`src/rtl/uart_tx_arbiter.sv`:
```
// Round-robin arbiter sharing one UART transmitter between NUM_REQ byte sources.
// Define UART_ARB_TAG_EN to send a tag byte (TAG_BASE + source index) ahead of every data byte.
module uart_tx_arbiter #(
  parameter int         NUM_REQ     = 4,
  parameter int         TIMEOUT_CYC = 200000,
  parameter logic [7:0] TAG_BASE    = 8'h30
) (
  input  logic                 clk,
  input  logic                 rst_n,
  input  logic [NUM_REQ-1:0]   req_i,
  input  logic [NUM_REQ*8-1:0] data_i,
  output logic [NUM_REQ-1:0]   ack_o,
  output logic [NUM_REQ-1:0]   grant_o,
  output logic                 tx_en_o,
  output logic [7:0]           tx_data_o,
  input  logic                 tx_done_i,
  output logic                 busy_o,
  output logic                 timeout_o
);
  localparam int IDX_W = $clog2(NUM_REQ);
  localparam int WD_W  = $clog2(TIMEOUT_CYC + 1);
  localparam logic [IDX_W-1:0] LAST_IDX = IDX_W'(NUM_REQ - 1);

  localparam logic [2:0] IDLE      = 3'd0;
  localparam logic [2:0] LAUNCH    = 3'd1;
  localparam logic [2:0] WAIT_DONE = 3'd2;
`ifdef UART_ARB_TAG_EN
  localparam logic [2:0] TAG_LAUNCH = 3'd3;
  localparam logic [2:0] TAG_WAIT   = 3'd4;
`endif

  logic [2:0]       state;
  logic [IDX_W-1:0] rr_ptr;
  logic [IDX_W-1:0] win_idx;
  logic [IDX_W-1:0] pick_idx;
  logic [IDX_W-1:0] next_ptr;
  logic             pick_found;
  logic [WD_W-1:0]  wd;
  logic             waiting;
  logic             wd_expired;
  logic [7:0]       src_byte [NUM_REQ];
  int unsigned      cand;
`ifdef UART_ARB_TAG_EN
  logic [7:0]       data_q;
`endif

  for (genvar g = 0; g < NUM_REQ; g++) begin : g_bytes
    assign src_byte[g] = data_i[8*g +: 8];
  end

  // First requester at or above rr_ptr, wrapping past the top index.
  always_comb begin
    pick_idx   = '0;
    pick_found = 1'b0;
    cand       = 0;
    for (int unsigned i = 0; i < NUM_REQ; i++) begin
      cand = 32'(rr_ptr) + i;
      if (cand >= NUM_REQ) cand = cand - NUM_REQ;
      if (!pick_found && req_i[IDX_W'(cand)]) begin
        pick_found = 1'b1;
        pick_idx   = IDX_W'(cand);
      end
    end
  end

  assign next_ptr = (win_idx == LAST_IDX) ? '0 : win_idx + 1'b1;

`ifdef UART_ARB_TAG_EN
  assign waiting = (state == WAIT_DONE) || (state == TAG_WAIT);
  assign tx_en_o = (state == LAUNCH) || (state == TAG_LAUNCH);
`else
  assign waiting = (state == WAIT_DONE);
  assign tx_en_o = (state == LAUNCH);
  logic unused_tag;
  assign unused_tag = ^TAG_BASE;
`endif

  // A done pulse in the expiry cycle wins over the watchdog.
  assign wd_expired = (wd == WD_W'(TIMEOUT_CYC - 1));
  assign timeout_o  = waiting && wd_expired && !tx_done_i;
  assign ack_o      = (state == LAUNCH) ? grant_o : '0;
  assign busy_o     = (state != IDLE);

  always_ff @(posedge clk or negedge rst_n) begin
    if (!rst_n) begin
      state     <= IDLE;
      rr_ptr    <= '0;
      win_idx   <= '0;
      grant_o   <= '0;
      tx_data_o <= '0;
      wd        <= '0;
`ifdef UART_ARB_TAG_EN
      data_q    <= '0;
`endif
    end else begin
      case (state)
        IDLE: begin
          if (pick_found) begin
            win_idx <= pick_idx;
            grant_o <= NUM_REQ'(1) << pick_idx;
`ifdef UART_ARB_TAG_EN
            data_q    <= src_byte[pick_idx];
            tx_data_o <= TAG_BASE + 8'(pick_idx);
            state     <= TAG_LAUNCH;
`else
            tx_data_o <= src_byte[pick_idx];
            state     <= LAUNCH;
`endif
          end
        end
        LAUNCH: begin
          wd    <= '0;
          state <= WAIT_DONE;
        end
        WAIT_DONE: begin
          if (tx_done_i || wd_expired) begin
            grant_o <= '0;
            rr_ptr  <= next_ptr;
            state   <= IDLE;
          end else begin
            wd <= wd + 1'b1;
          end
        end
`ifdef UART_ARB_TAG_EN
        TAG_LAUNCH: begin
          wd    <= '0;
          state <= TAG_WAIT;
        end
        TAG_WAIT: begin
          if (tx_done_i) begin
            tx_data_o <= data_q;
            state     <= LAUNCH;
          end else if (wd_expired) begin
            grant_o <= '0;
            rr_ptr  <= next_ptr;
            state   <= IDLE;
          end else begin
            wd <= wd + 1'b1;
          end
        end
`endif
        default: state <= IDLE;
      endcase
    end
  end

endmodule

```
`config.mk`:
```
export PLATFORM = asap7
export DESIGN_NAME = uart_tx_arbiter
export DESIGN_NICKNAME = d
export VERILOG_FILES = /design/src/rtl/uart_tx_arbiter.sv
export SDC_FILE = /design/constraint.sdc
export NUM_CORES = 1
export LEC_CHECK = 0
export ABC_CLOCK_PERIOD_IN_PS = 208
export CELL_PAD_IN_SITES_DETAIL_PLACEMENT = 0
export CELL_PAD_IN_SITES_GLOBAL_PLACEMENT = 1
export CORE_ASPECT_RATIO = 1.75
export CORE_UTILIZATION = 45
export CORNER = BC
export DETAILED_ROUTE_END_ITERATION = 7
export DONT_BUFFER_PORTS = 1
export PLACE_DENSITY = 0.79
export SETUP_SLACK_MARGIN = 30.0
export SLEW_MARGIN = 5
export SYNTH_ARGS = -nofsm -noshare
export SYNTH_HDL_FRONTEND = slang
export SYNTH_SLANG_ARGS = --single-unit
```
`constraint.sdc`:
```
# times in ps, capacitances in fF
create_clock -name clk -period 208 [get_ports clk]
set_input_delay 0 -clock clk [delete_from_list [all_inputs] [get_ports clk]]
set_output_delay 0 -clock clk [all_outputs]
set_load 3 [all_outputs]
```
==> summary.txt, run 1 <==
Pwr
  – Pwr Density: 27500 nW/µm²
  – Clock power share: 12.9%
  – Worst VDD drop: 0.00686 V
  – Seq pwr share: 25.3%
  – NetSw: 622 µW
  – P_int: 789 µW
  – Logic pwr share: 61.7%
  – Switch share: 44.1%
  – Tot Pwr: 1410 µW
  – Leakage power: 0.0287 µW

Floorplanning
  – Die area: 127 µm²
  – Core area: 82.1 µm²
  – Vert. Die Dim: 14.2 µm
  – Die width: 8.97 µm
  – IO Count: 58
  – Initial Util: 46.6%
  – FP Rows: 44

Global routing
  – Pin count of the biggest net entering global routing: 37
  – Grt total ovfl: 0
  – Vias in the first global route: 3194
  – First-pass GRT wire length: 1.50 mm
  – Total track usage: 9.34%

STA
  – FMAX: 5020 MHz
  – Final WS setup: 8.94 ps
  – Hold WS: 1.83 ps
  – Max_slew headroom: 57.4%
  – Post-route clock period utilization: 95.7%
  – Final setup violation count: 0
  – Crit path time final: 199 ps
  – RSZ-0062 raised after global routing: true
  – Slew Viols, Final: 0
  – Final Skew: 2.31 ps
  – Final TNS setup: 0 ps
  – Actual slew at the worst max-slew pin: 136 ps
  – Hold Fails Final Rpt: 0

Layout
  – Share of layout cells above drive strength 1: 47.8%
  – Footprint of the multi-input gates: 22.0 µm²
  – Area Growth Syn to Fin: 34.5%
  – Post-route design area: 51.4 µm²
  – Layout fillers: 440
  – Sequential cell area: 13.6 µm²
  – Layout Nets: 457
  – # diodes: 0

Clock tree
  – Root buffer cell: BUFx4
  – Worst-skew pair later-pin latency: 42 ps
  – Clock Sinks: 36
  – CTS tree: done
  – CTS clock-pin slew for the worst setup and hold paths: 16 ps
  – H-tree depth: 2
  – CTS buffer count: 5
  – Largest buffer count on any clock path: 2

Synthesis
  – FFs w/ async S/R, synth: 100%
  – Commonest cells in the netlist: DFFASRHQNx1, INVx1, AND2x2, OR4x1, AO21x1
  – Largest family of logic cells by synthesized area: simple AND/OR/NAND/NOR gates
  – Cell taking the most area after synthesis: DFFASRHQNx1
  – Complex-gate fraction of the synthesized area: 24.9%
  – Largest cells by area after synthesis: DFFASRHQNx1, OR4x1, AND2x2
  – Seq/Total Area, Yosys: 35.7%
  – FF+latch count, synth: 36
  – XOR/XNOR Fraction of Synth Area: 0.839%
  – Adder-cell share of the synthesized area: 0%
  – Synth Warn #: 1
  – Mapped Area: 38.2 µm²
  – Ys flop type: DFFASRHQNx1
  – Post-Synthesis Cells: 286
  – Count leader, synth: DFFASRHQNx1
  – Simple-Gate Fraction of Synth Area: 29.9%
  – Synth top area share: 35.7%
  – Synth cell types: 37
  – Synth Area per Inst: 0.134 µm²

Min path
  – Hold WC Path Type: in2reg

Routing
  – Avg Vias per Cell: 6.68
  – Via count: 3382
  – Detailed-route DRC error count: 0
  – Drt pass-1 iters: 3
  – M3 wire len: 541 µm
  – Post-DRT Antenna Nets: 0
  – Routed wire length: 942 µm
  – WL M4: 66 µm
  – Starting DRT DRC Count: 57
  – Drt wl/cell: 1.86 µm
  – M2 wire length: 283 µm

Run
  – Max Cap Viol: 0

Critical path
  – Crit path kind: reg2reg
  – Slowest stage cell, crit path: DFFASRHQNx1
  – Worst endpoint required time: 236 ps
  – Worst-path cell chain: OR4x2 > OR4x1 > AO211x2 > BUFx6f > NOR2x1 > AO21x2
  – Critical path data arrival time: 227 ps
  – Startpoint types: register
  – CP max FO: 7
  – Crit end category: register
  – Critical path's largest stage delay: 44 ps

Outcome
  – Outcome: completed

Placement
  – Port Buffers: 0
  – Hpwl dp: 655 µm
  – Dpl cell area: 43.8 µm²
  – Routability cong.: 0.576
  – Post-Place Setup Slack: 5.49 ps
==> worst paths after layout <==
path                                        start                        to  slack [ps]  cells after the start
setup / recovery                wd[0]$_DFFE_PN0P_        wd[13]$_DFFE_PN0P_           9                      6
hold / removal                         data_i[23]  tx_data_o[7]$_DFFE_PN0P_           2                      4
setup reg to reg                wd[0]$_DFFE_PN0P_        wd[13]$_DFFE_PN0P_           9                      6
hold reg to reg            win_idx[1]$_DFFE_PN0P_    win_idx[1]$_DFFE_PN0P_          40                      1
max in group asynchronous                   rst_n         wd[3]$_DFFE_PN0P_         165                      4
min in group asynchronous                   rst_n  tx_data_o[2]$_DFFE_PN0P_           6                      4
==> cell usage in the layout, fill, tap and decap left out, types with 3 or more instances in the layout <==
master | synthesis | layout
OAI21x1 | 8 | 8
INVx1 | 35 | 31
AOI221x1 | 6 | 6
OR2x2 | 9 | 9
AOI21x1 | 8 | 8
AO222x2 | 5 | 5
AO21x2 | 4 | 10
AND4x1 | 12 | 12
DFFASRHQNx1 | 36 | 36
TIEHIx1 | 1 | 36
AO32x1 | 4 | 4
NOR2x1 | 5 | 5
OR3x1 | 6 | 5
BUFx6f | 2 | 8
NOR3x1 | 3 | 3
BUFx4 | 0 | 6
AO221x1 | 5 | 3
BUFx3 | 3 | 34
OR4x1 | 24 | 24
AO21x1 | 16 | 11
AND3x1 | 7 | 6
OA211x2 | 10 | 10
AND2x2 | 24 | 24
BUFx2 | 14 | 66
INVx2 | 1 | 4
OA21x2 | 4 | 4
NAND2x1 | 15 | 13
==> cell families (layout without fill, tap and decap cells) <==
group | Yosys count | after routing
other | 1 | 36
DFF | 36 | 36
AOI/OAI and AO/OA | 75 | 76
and+or+nand+nor | 116 | 116
xor gates and xnor gates | 2 | 2
buffers and inverters | 56 | 152
==> flip-flops by register name, summed over array words and instances, names as in the netlist <==
register   flops
grant_o        4
rr_ptr         2
state          2
tx_data_o      8
wd            18
win_idx        2
==> worst max-delay path: cells and delay by family (launching register included) <==
family	cells	cell delay (ps)
AOI/OAI and AO/OA	2	43
buffers and inverters	1	17
DFF	1	44
and+or+nand+nor	3	79
==> metal layers <==
layer	part of all wire [%]	vias up	GRT usage, %
M1	-	1276	-
M2	30	1866	16.1
M3	57	193	22.1
M4	7.0	47	2.78
M5	5.3	0	3.92
M6	0	0	0
M7	0	-	0
==> cell type report <==
type                            instances  area share (%)
Inverter                               36            3.23
Tap cell                               88            4.99
Multi-Input combinational cell        194            42.7
Clock buffer                            7            1.59
Tie cell                               36            3.06
Timing Repair Buffer                  109            17.9
Sequential cell                        36            26.5
==> power by group through the flow <==
stage | logic, µW | clock network [µW] | registers, µW
4_1_cts | 839 | 183 | 357
3_5_place_dp | 758 | 0 | 361
5_1_grt | 905 | 191 | 361
6_report | 871 | 183 | 358
3_3_place_gp | 752 | 0 | 361
2_1_floorplan | 657 | 0 | 371
==> what timing repair did <==
action / CTS / global route
cloned: 1 / 2
hold buffers: 63 / 1
setup buffers: 9 / 4
endpoints found under the setup margin: 35 / 35
hold endpoints to repair: 53 / 1
resized for setup: 13 / 6
pin swaps: 13 / 4
==> per-stage QoR <==
stage / utilization [%] / instances
2_1_floorplan: - / 321
3_3_place_gp: 53.3 / 419
3_5_place_dp: 53.3 / 419
4_1_cts: 61.6 / 499
5_1_grt: 62.6 / 506
6_report: 62.6 / 506
No activity file was read; power rests on OpenSTA's default activity.
==> run 2, diff against run 1 <==
Settings changed: PLACE_DENSITY 0.79 to 0.8.
==> run 2 against run 1 <==
Compared with the run above: count of clock-buffer cells in the layout down 2; largest power group unchanged; sequential power about the same; register-to-register slack about the same; power up 4.1%.
==> summary.txt, run 2 (synthesis results as in run 1) <==
Outcome
  – Outcome: completed (unchanged)

Placement
  – Hpwl dp: 653 µm (was 655 µm)
  – Post-Place Setup Slack: 1.63 ps (was 5.49 ps)
  – Port Buffers: 0 (unchanged)
  – Routability cong.: 0.571 (was 0.576)

STA
  – RSZ-0062 raised after global routing: true (unchanged)
  – Final Skew: 2.40 ps (was 2.31 ps)
  – Crit path time final: 199 ps (about the same)
  – Final WS setup: 9.40 ps (was 8.94 ps)
  – FMAX: 5040 MHz (was 5020 MHz)
  – Max_slew headroom: 63.2% (was 57.4%)
  – Actual slew at the worst max-slew pin: 118 ps (was 136 ps)
  – Final setup violation count: 0 (unchanged)
  – Hold Fails Final Rpt: 0 (unchanged)
  – Hold WS: 1.01 ps (was 1.83 ps)
  – Post-route clock period utilization: 95.5% (was 95.7%)
  – Slew Viols, Final: 0 (unchanged)

Pwr
  – Pwr Density: 27500 nW/µm² (about the same)
  – Worst VDD drop: 0.00709 V (was 0.00686 V)
  – Leakage power: 0.0305 µW (was 0.0287 µW)

Floorplanning
  – IO Count: 58 (unchanged)
  – Core area: 82.1 µm² (unchanged)
  – Die area: 127 µm² (unchanged)
  – Die width: 8.97 µm (unchanged)
  – Vert. Die Dim: 14.2 µm (unchanged)
  – FP Rows: 44 (unchanged)
  – Initial Util: 46.6% (unchanged)

Layout
  – Commonest non-fill, non-tap cell in the layout: BUFx2 (unchanged)
  – # diodes: 0 (unchanged)
  – Share of layout cells above drive strength 1: 49.9% (was 47.8%)
  – Leading cell types in the layout, fill and taps excluded: BUFx2, BUFx3, DFFASRHQNx1, TIEHIx1, INVx1 (was BUFx2, DFFASRHQNx1, TIEHIx1)
  – Max reg flops: 18 (unchanged)
  – Layout Nets: 475 (was 457)
  – Area Growth Syn to Fin: 39.8% (was 34.5%)
  – Largest register by flop count: wd (unchanged)
  – Top Registers: wd: 18 flops, tx_data_o: 8 flops, grant_o: 4 flops (unchanged)

Clock tree
  – CTS buffer count: 5 (unchanged)
  – CTS tree: done (unchanged)
  – Largest buffer count on any clock path: 2 (unchanged)
  – H-tree depth: 2 (unchanged)
  – Clock Sinks: 36 (unchanged)
  – CTS clock-pin slew for the worst setup and hold paths: 19 ps (was 16 ps)
  – Worst-skew pair later-pin latency: 43 ps (was 42 ps)
  – Root buffer cell: BUFx4 (unchanged)

Critical path
  – Crit path kind: reg2reg (unchanged)
  – Startpoint types: register (unchanged)
  – CP max FO: 5 (was 7)
  – Critical path data arrival time: 239 ps (was 227 ps)
  – Slowest stage cell, crit path: DFFASRHQNx1 (unchanged)
  – Worst endpoint required time: 248 ps (was 236 ps)
  – Critical path's largest stage delay: 44 ps (about the same)
  – Crit end category: register (unchanged)
  – Worst-path cell chain: OR4x2 > OR4x1 > OR4x2 > OA211x2 > AO21x2 (was OR4x2 > OR4x1 > AO211x2 > BUFx6f > NOR2x1 > AO21x2)
  – RR Startpoint: wd[3]$_DFFE_PN0P_ (was wd[0]$_DFFE_PN0P_)
  – CP most frequent cell: OR4x2
  – R2R Setup Slk: 9 ps (about the same)
  – Reg2reg path depth: 5 (was 6)
  – R2r endpoint: wd[14]$_DFFE_PN0P_ (was wd[13]$_DFFE_PN0P_)

Routing
  – Starting DRT DRC Count: 75 (was 57)
  – Avg Vias per Cell: 6.66 (was 6.68)
  – Drt pass-1 iters: 4 (was 3)
  – Detailed-route DRC error count: 0 (unchanged)
  – M3 wire len: 572 µm (was 541 µm)
  – M2 wire length: 294 µm (was 283 µm)
  – Drt wl/cell: 1.91 µm (was 1.86 µm)
  – WL M4: 77 µm (was 66 µm)
  – Via count: 3498 (was 3382)
  – Routed wire length: 1.00 mm (was 942 µm)
  – Post-DRT Antenna Nets: 0 (unchanged)

Global routing
  – Pin count of the biggest net entering global routing: 37 (unchanged)
  – Vias in the first global route: 3414 (was 3194)
  – Grt total ovfl: 0 (unchanged)
  – First-pass GRT wire length: 1.61 mm (was 1.50 mm)
  – Total track usage: 10.1% (was 9.34%)

Run
  – Max Cap Viol: 0 (unchanged)

Min path
  – Hold WC Path Type: in2async (was in2reg)
-- run 2: changes by cell type in the layout (fill, tap and decap cells not counted), sizes merged --
cell   change
AO211      +1
BUF       +14
INV        +3
AOI21      +1
-- run 2: how the worst max path moves through the flow --
stage                            from            endpoint  slack (ps)  cells past startpoint
global placement    wd[8]$_DFFE_PN0P_  wd[12]$_DFFE_PN0P_           5                      5
CTS                 wd[3]$_DFFE_PN0P_  wd[14]$_DFFE_PN0P_          10                      5
global route        wd[3]$_DFFE_PN0P_  wd[14]$_DFFE_PN0P_           7                      5
floorplan           wd[0]$_DFFE_PN0P_  wd[12]$_DFFE_PN0P_          -8                      6
finish              wd[3]$_DFFE_PN0P_  wd[14]$_DFFE_PN0P_           9                      5
detailed placement  wd[8]$_DFFE_PN0P_  wd[12]$_DFFE_PN0P_           2                      5
-- run 2: layout make-up --
cell class              instances  area [µm²]
tie cells                      36        1.57
well taps                      88        2.57
fillers                       423        28.7
clock inverters                 3       0.277
repair buffers                125        10.8
multi-input cells             196        22.4
flip-flops and latches         36        13.6
clock buffers                   5       0.510
inverters                      36        1.66
-- run 2: worst max-delay path, delay by kind of cell, from the launching register on --
family / cells / cell delay, ps
AO/OA/AOI/OAI: 2 / 41
flip-flops: 1 / 44
AND/OR/NAND/NOR: 3 / 109
-- run 2: stage by stage --
stage | util [%] | area (µm²) | power (µW) | setup TNS, ps | instances
2_1_floorplan | - | 40.3 | 1030 | -8.14 | 321
3_3_place_gp | 53.4 | 43.9 | 1110 | 0 | 421
3_5_place_dp | 53.4 | 43.9 | 1120 | 0 | 421
4_1_cts | 64.3 | 52.8 | 1420 | 0 | 519
5_1_grt | 65.1 | 53.5 | 1520 | 0 | 525
6_report | 65.1 | 53.5 | 1470 | 0 | 525
-- run 2: timing repair --
item,4_1_cts,5_1_grt
endpoints found under the setup margin,35,36
endpoints found under the hold margin,54,1
gates cloned,4,1
pin swaps,41,6
hold buffers,70,1
gates resized for setup,22,3
setup buffers,16,4
-- run 2: where the power goes --
group	switching, µW	internal [µW]
clock network	106	67.8
registers	52.1	306
logic	507	431
total	665	805
-- run 2: layer usage --
metal	track usage (%)	part of all wire [%]
M4	2.58	7.7
M5	4.83	5.8
M2	17.2	29
M7	0	0
M3	24.0	57
M6	0	0
==> run 3, diff against run 2 <==
Settings changed: ABC_CLOCK_PERIOD_IN_PS 208 to 257, CAP_MARGIN from default to 5, PLACE_DENSITY 0.8 to 0.77.
Clock period 208 ps to 257 ps, I/O delays scaled along.
==> run 3 against run 2 <==
Compared with the run above: power shrank 26%; cell count decreased by 8.0%; non-clock buffer count fell by 39; via count fell by 9.2%; core utilization down 6.6 points; largest cell class unchanged; global-route usage decreased by 1.5 points; clock skew rose by 0.076 ps; register-to-register slack better by 26 ps; count of clock-buffer cells in the layout is 2 higher; highest routed layer unchanged; the run now ends with negative hold slack unresolved.
==> summary.txt, run 3 (synthesis results as in run 1) <==
Placement
  – Hpwl dp: 630 µm (was 653 µm)
  – Dpl cell area: 41.6 µm² (was 43.9 µm²)
  – Routability cong.: 0.584 (was 0.571)
  – Port Buffers: 0 (unchanged)

Clock tree
  – Clock Sinks: 36 (unchanged)
  – Root buffer cell: BUFx4 (unchanged)
  – H-tree depth: 2 (unchanged)
  – Largest buffer count on any clock path: 2 (unchanged)
  – CTS buffer count: 5 (unchanged)
  – CTS tree: done (unchanged)
  – Worst-skew pair later-pin latency: 42 ps (was 43 ps)
  – CTS clock-pin slew for the worst setup and hold paths: 17 ps (was 19 ps)

Layout
  – Share of layout cells above drive strength 1: 41.0% (was 49.9%)
  – Largest register by flop count: wd (unchanged)
  – Area Growth Syn to Fin: 25.7% (was 39.8%)
  – # diodes: 0 (unchanged)
  – Layout fillers: 443 (was 423)
  – Leading cell types in the layout, fill and taps excluded: BUFx2, DFFASRHQNx1, TIEHIx1 (was BUFx2, BUFx3, DFFASRHQNx1, TIEHIx1, INVx1)
  – Commonest non-fill, non-tap cell in the layout: BUFx2 (unchanged)
  – Layout Nets: 433 (was 475)
  – Post-route design area: 48.1 µm² (was 53.5 µm²)
  – Util after Layout: 58.5% (was 65.1%)
  – Top Registers: wd: 18 flops, tx_data_o: 8 flops, grant_o: 4 flops (unchanged)
  – Max reg flops: 18 (unchanged)

STA
  – Crit path time final: 222 ps (was 199 ps)
  – Post-route clock period utilization: 86.4% (was 95.5%)
  – Hold Fails Final Rpt: 3 (was 0)
  – Max_slew headroom: 60.5% (was 63.2%)
  – Final TNS setup: 0 ps (unchanged)
  – FMAX: 4510 MHz (was 5040 MHz)
  – Final setup violation count: 0 (unchanged)
  – RSZ-0062 raised after global routing: false (was true)
  – Hold WS: -1.97 ps (was 1.01 ps)
  – Final Skew: 2.48 ps (was 2.40 ps)
  – Actual slew at the worst max-slew pin: 126 ps (was 118 ps)
  – Slew Viols, Final: 0 (unchanged)

Pwr
  – Seq pwr share: 27.2% (was 24.3%)
  – Logic pwr share: 59.5% (was 63.8%)
  – P_int: 595 µW (was 805 µW)
  – Switch share: 45.0% (was 45.2%)
  – Clock power share: 13.3% (was 11.8%)
  – Pwr Density: 22500 nW/µm² (was 27500 nW/µm²)
  – Leakage power: 0.0249 µW (was 0.0305 µW)
  – Tot Pwr: 1080 µW (was 1470 µW)
  – Worst VDD drop: 0.00579 V (was 0.00709 V)
  – NetSw: 487 µW (was 665 µW)

Global routing
  – Grt total ovfl: 0 (unchanged)
  – GR Util M2: 15.6% (was 17.2%)
  – M4 GRT Util: 2.71% (was 2.58%)
  – GRT busiest layer: M3 (unchanged)
  – Pin count of the biggest net entering global routing: 37 (unchanged)
  – Vias in the first global route: 3004 (was 3414)
  – Total track usage: 8.65% (was 10.1%)
  – M3 GRT Util: 20.3% (was 24.0%)
  – First-pass GRT wire length: 1.39 mm (was 1.61 mm)

Routing
  – Drt wl/cell: 1.77 µm (was 1.91 µm)
  – Via count: 3177 (was 3498)
  – Drt pass-1 iters: 4 (unchanged)
  – Starting DRT DRC Count: 70 (was 75)
  – Detailed-route DRC error count: 0 (unchanged)
  – Post-DRT Antenna Nets: 0 (unchanged)
  – Avg Vias per Cell: 6.58 (was 6.66)
  – Routed wire length: 853 µm (was 1.00 mm)

Floorplanning
  – FP Rows: 44 (unchanged)
  – Initial Util: 46.6% (unchanged)
  – Core area: 82.1 µm² (unchanged)
  – Die area: 127 µm² (unchanged)
  – IO Count: 58 (unchanged)
  – Vert. Die Dim: 14.2 µm (unchanged)
  – Die width: 8.97 µm (unchanged)

Critical path
  – Worst endpoint required time: 285 ps (was 248 ps)
  – Reg2reg path depth: 5 (unchanged)
  – R2R Setup Slk: 35 ps (was 9 ps)
  – CP max FO: 10 (was 5)
  – Slowest stage cell, crit path: DFFASRHQNx1 (unchanged)
  – Worst-path cell chain: OR4x2 > OR4x1 > AO211x2 > XOR2x2 > AND2x2 (was OR4x2 > OR4x1 > OR4x2 > OA211x2 > AO21x2)
  – Critical path's largest stage delay: 55 ps (was 44 ps)
  – Critical path data arrival time: 250 ps (was 239 ps)
  – Crit end category: register (unchanged)
  – R2r endpoint: wd[12]$_DFFE_PN0P_ (was wd[14]$_DFFE_PN0P_)
  – Cell family with most CP delay: simple AND/OR/NAND/NOR gates (unchanged)
  – RR Startpoint: wd[2]$_DFFE_PN0P_ (was wd[3]$_DFFE_PN0P_)
  – Crit path kind: reg2reg (unchanged)
  – Startpoint types: register (unchanged)
  – Worst path bufs/invs: 0 (unchanged)

Min path
  – Hold WC Path Type: in2async (unchanged)

Run
  – Max Cap Viol: 0 (unchanged)

Outcome
  – Outcome: finished, violations left (was completed)
  – Failing checks: negative hold slack
## run 3: cell count changes in the layout (fill, tap and decap cells not counted), moves of 3 or more
| cell | change |
|---|---|
| AO21x1 | +4 |
| AO21x2 | -5 |
| BUFx2 | -3 |
| BUFx3 | -21 |
| BUFx6f | -12 |
| INVx1 | +4 |
| INVx2 | -3 |
## run 3: power by group through the flow
stage / clock network, µW / registers, µW / logic [µW]
final: 144 / 294 / 644
after global routing: 152 / 298 / 674
after CTS: 147 / 298 / 626
after detailed placement: 0 / 302 / 568
after global placement: 0 / 301 / 565
after floorplan: 0 / 299 / 517
## run 3: through the flow
step           cells  hold slack, ps  setup slack (ps)
6_report         483           -1.97              35.0
5_1_grt          483           0.629              30.7
4_1_cts          475           0.147              31.4
3_5_place_dp     400           -15.2              33.0
3_3_place_gp     400           -15.0              32.5
2_1_floorplan    321           -16.9              41.2
## run 3: worst reg2reg max path, stage delays in order (launching register included)
cell	delay [ps]
DFFASRHQNx1	55
OR4x2	41
OR4x1	38
AO211x2	31
XOR2x2	31
AND2x2	14
## run 3: repair_timing
| action | CTS | global route |
|---|---|---|
| endpoints found under the setup margin | 7 | 17 |
| hold endpoints to repair | 53 | 2 |
| hold buffers | 65 | 2 |
| pin swaps | 1 | 0 |
| gates resized for setup | 1 | 1 |
| setup buffers | 2 | 6 |
## run 3: worst max path at each step
stage / start / endpoint / slack (ps) / cells after the start
after CTS: wd[1]$_DFFE_PN0P_ / wd[12]$_DFFE_PN0P_ / 31 / 5
final: wd[2]$_DFFE_PN0P_ / wd[12]$_DFFE_PN0P_ / 35 / 5
after detailed placement: wd[7]$_DFFE_PN0P_ / wd[10]$_DFFE_PN0P_ / 33 / 6
after floorplan: wd[0]$_DFFE_PN0P_ / wd[12]$_DFFE_PN0P_ / 41 / 6
after global routing: state[1]$_DFFE_PN0P_ / tx_en_o / 31 / 4
after global placement: rr_ptr[1]$_DFFE_PN0P_ / tx_data_o[4]$_DFFE_PN0P_ / 33 / 6
## run 3: cell type report
type | instances | area (µm²) | share of cell area, %
tap | 88 | 2.57 | 5.34
inverter | 36 | 1.59 | 3.31
clock inverter | 1 | 0.0875 | 0.182
sequential | 36 | 13.6 | 28.4
timing repair buffer | 86 | 6.55 | 13.6
clock buffer | 7 | 0.758 | 1.58
multi-input combinational | 193 | 21.3 | 44.3
tie | 36 | 1.57 | 3.28
## run 3: layer usage
metal	routed length [µm]	part of all wire (%)
M7	0	0
M2	255	30
M6	0	0
M5	36	4.2
M3	485	57
M4	76	8.9
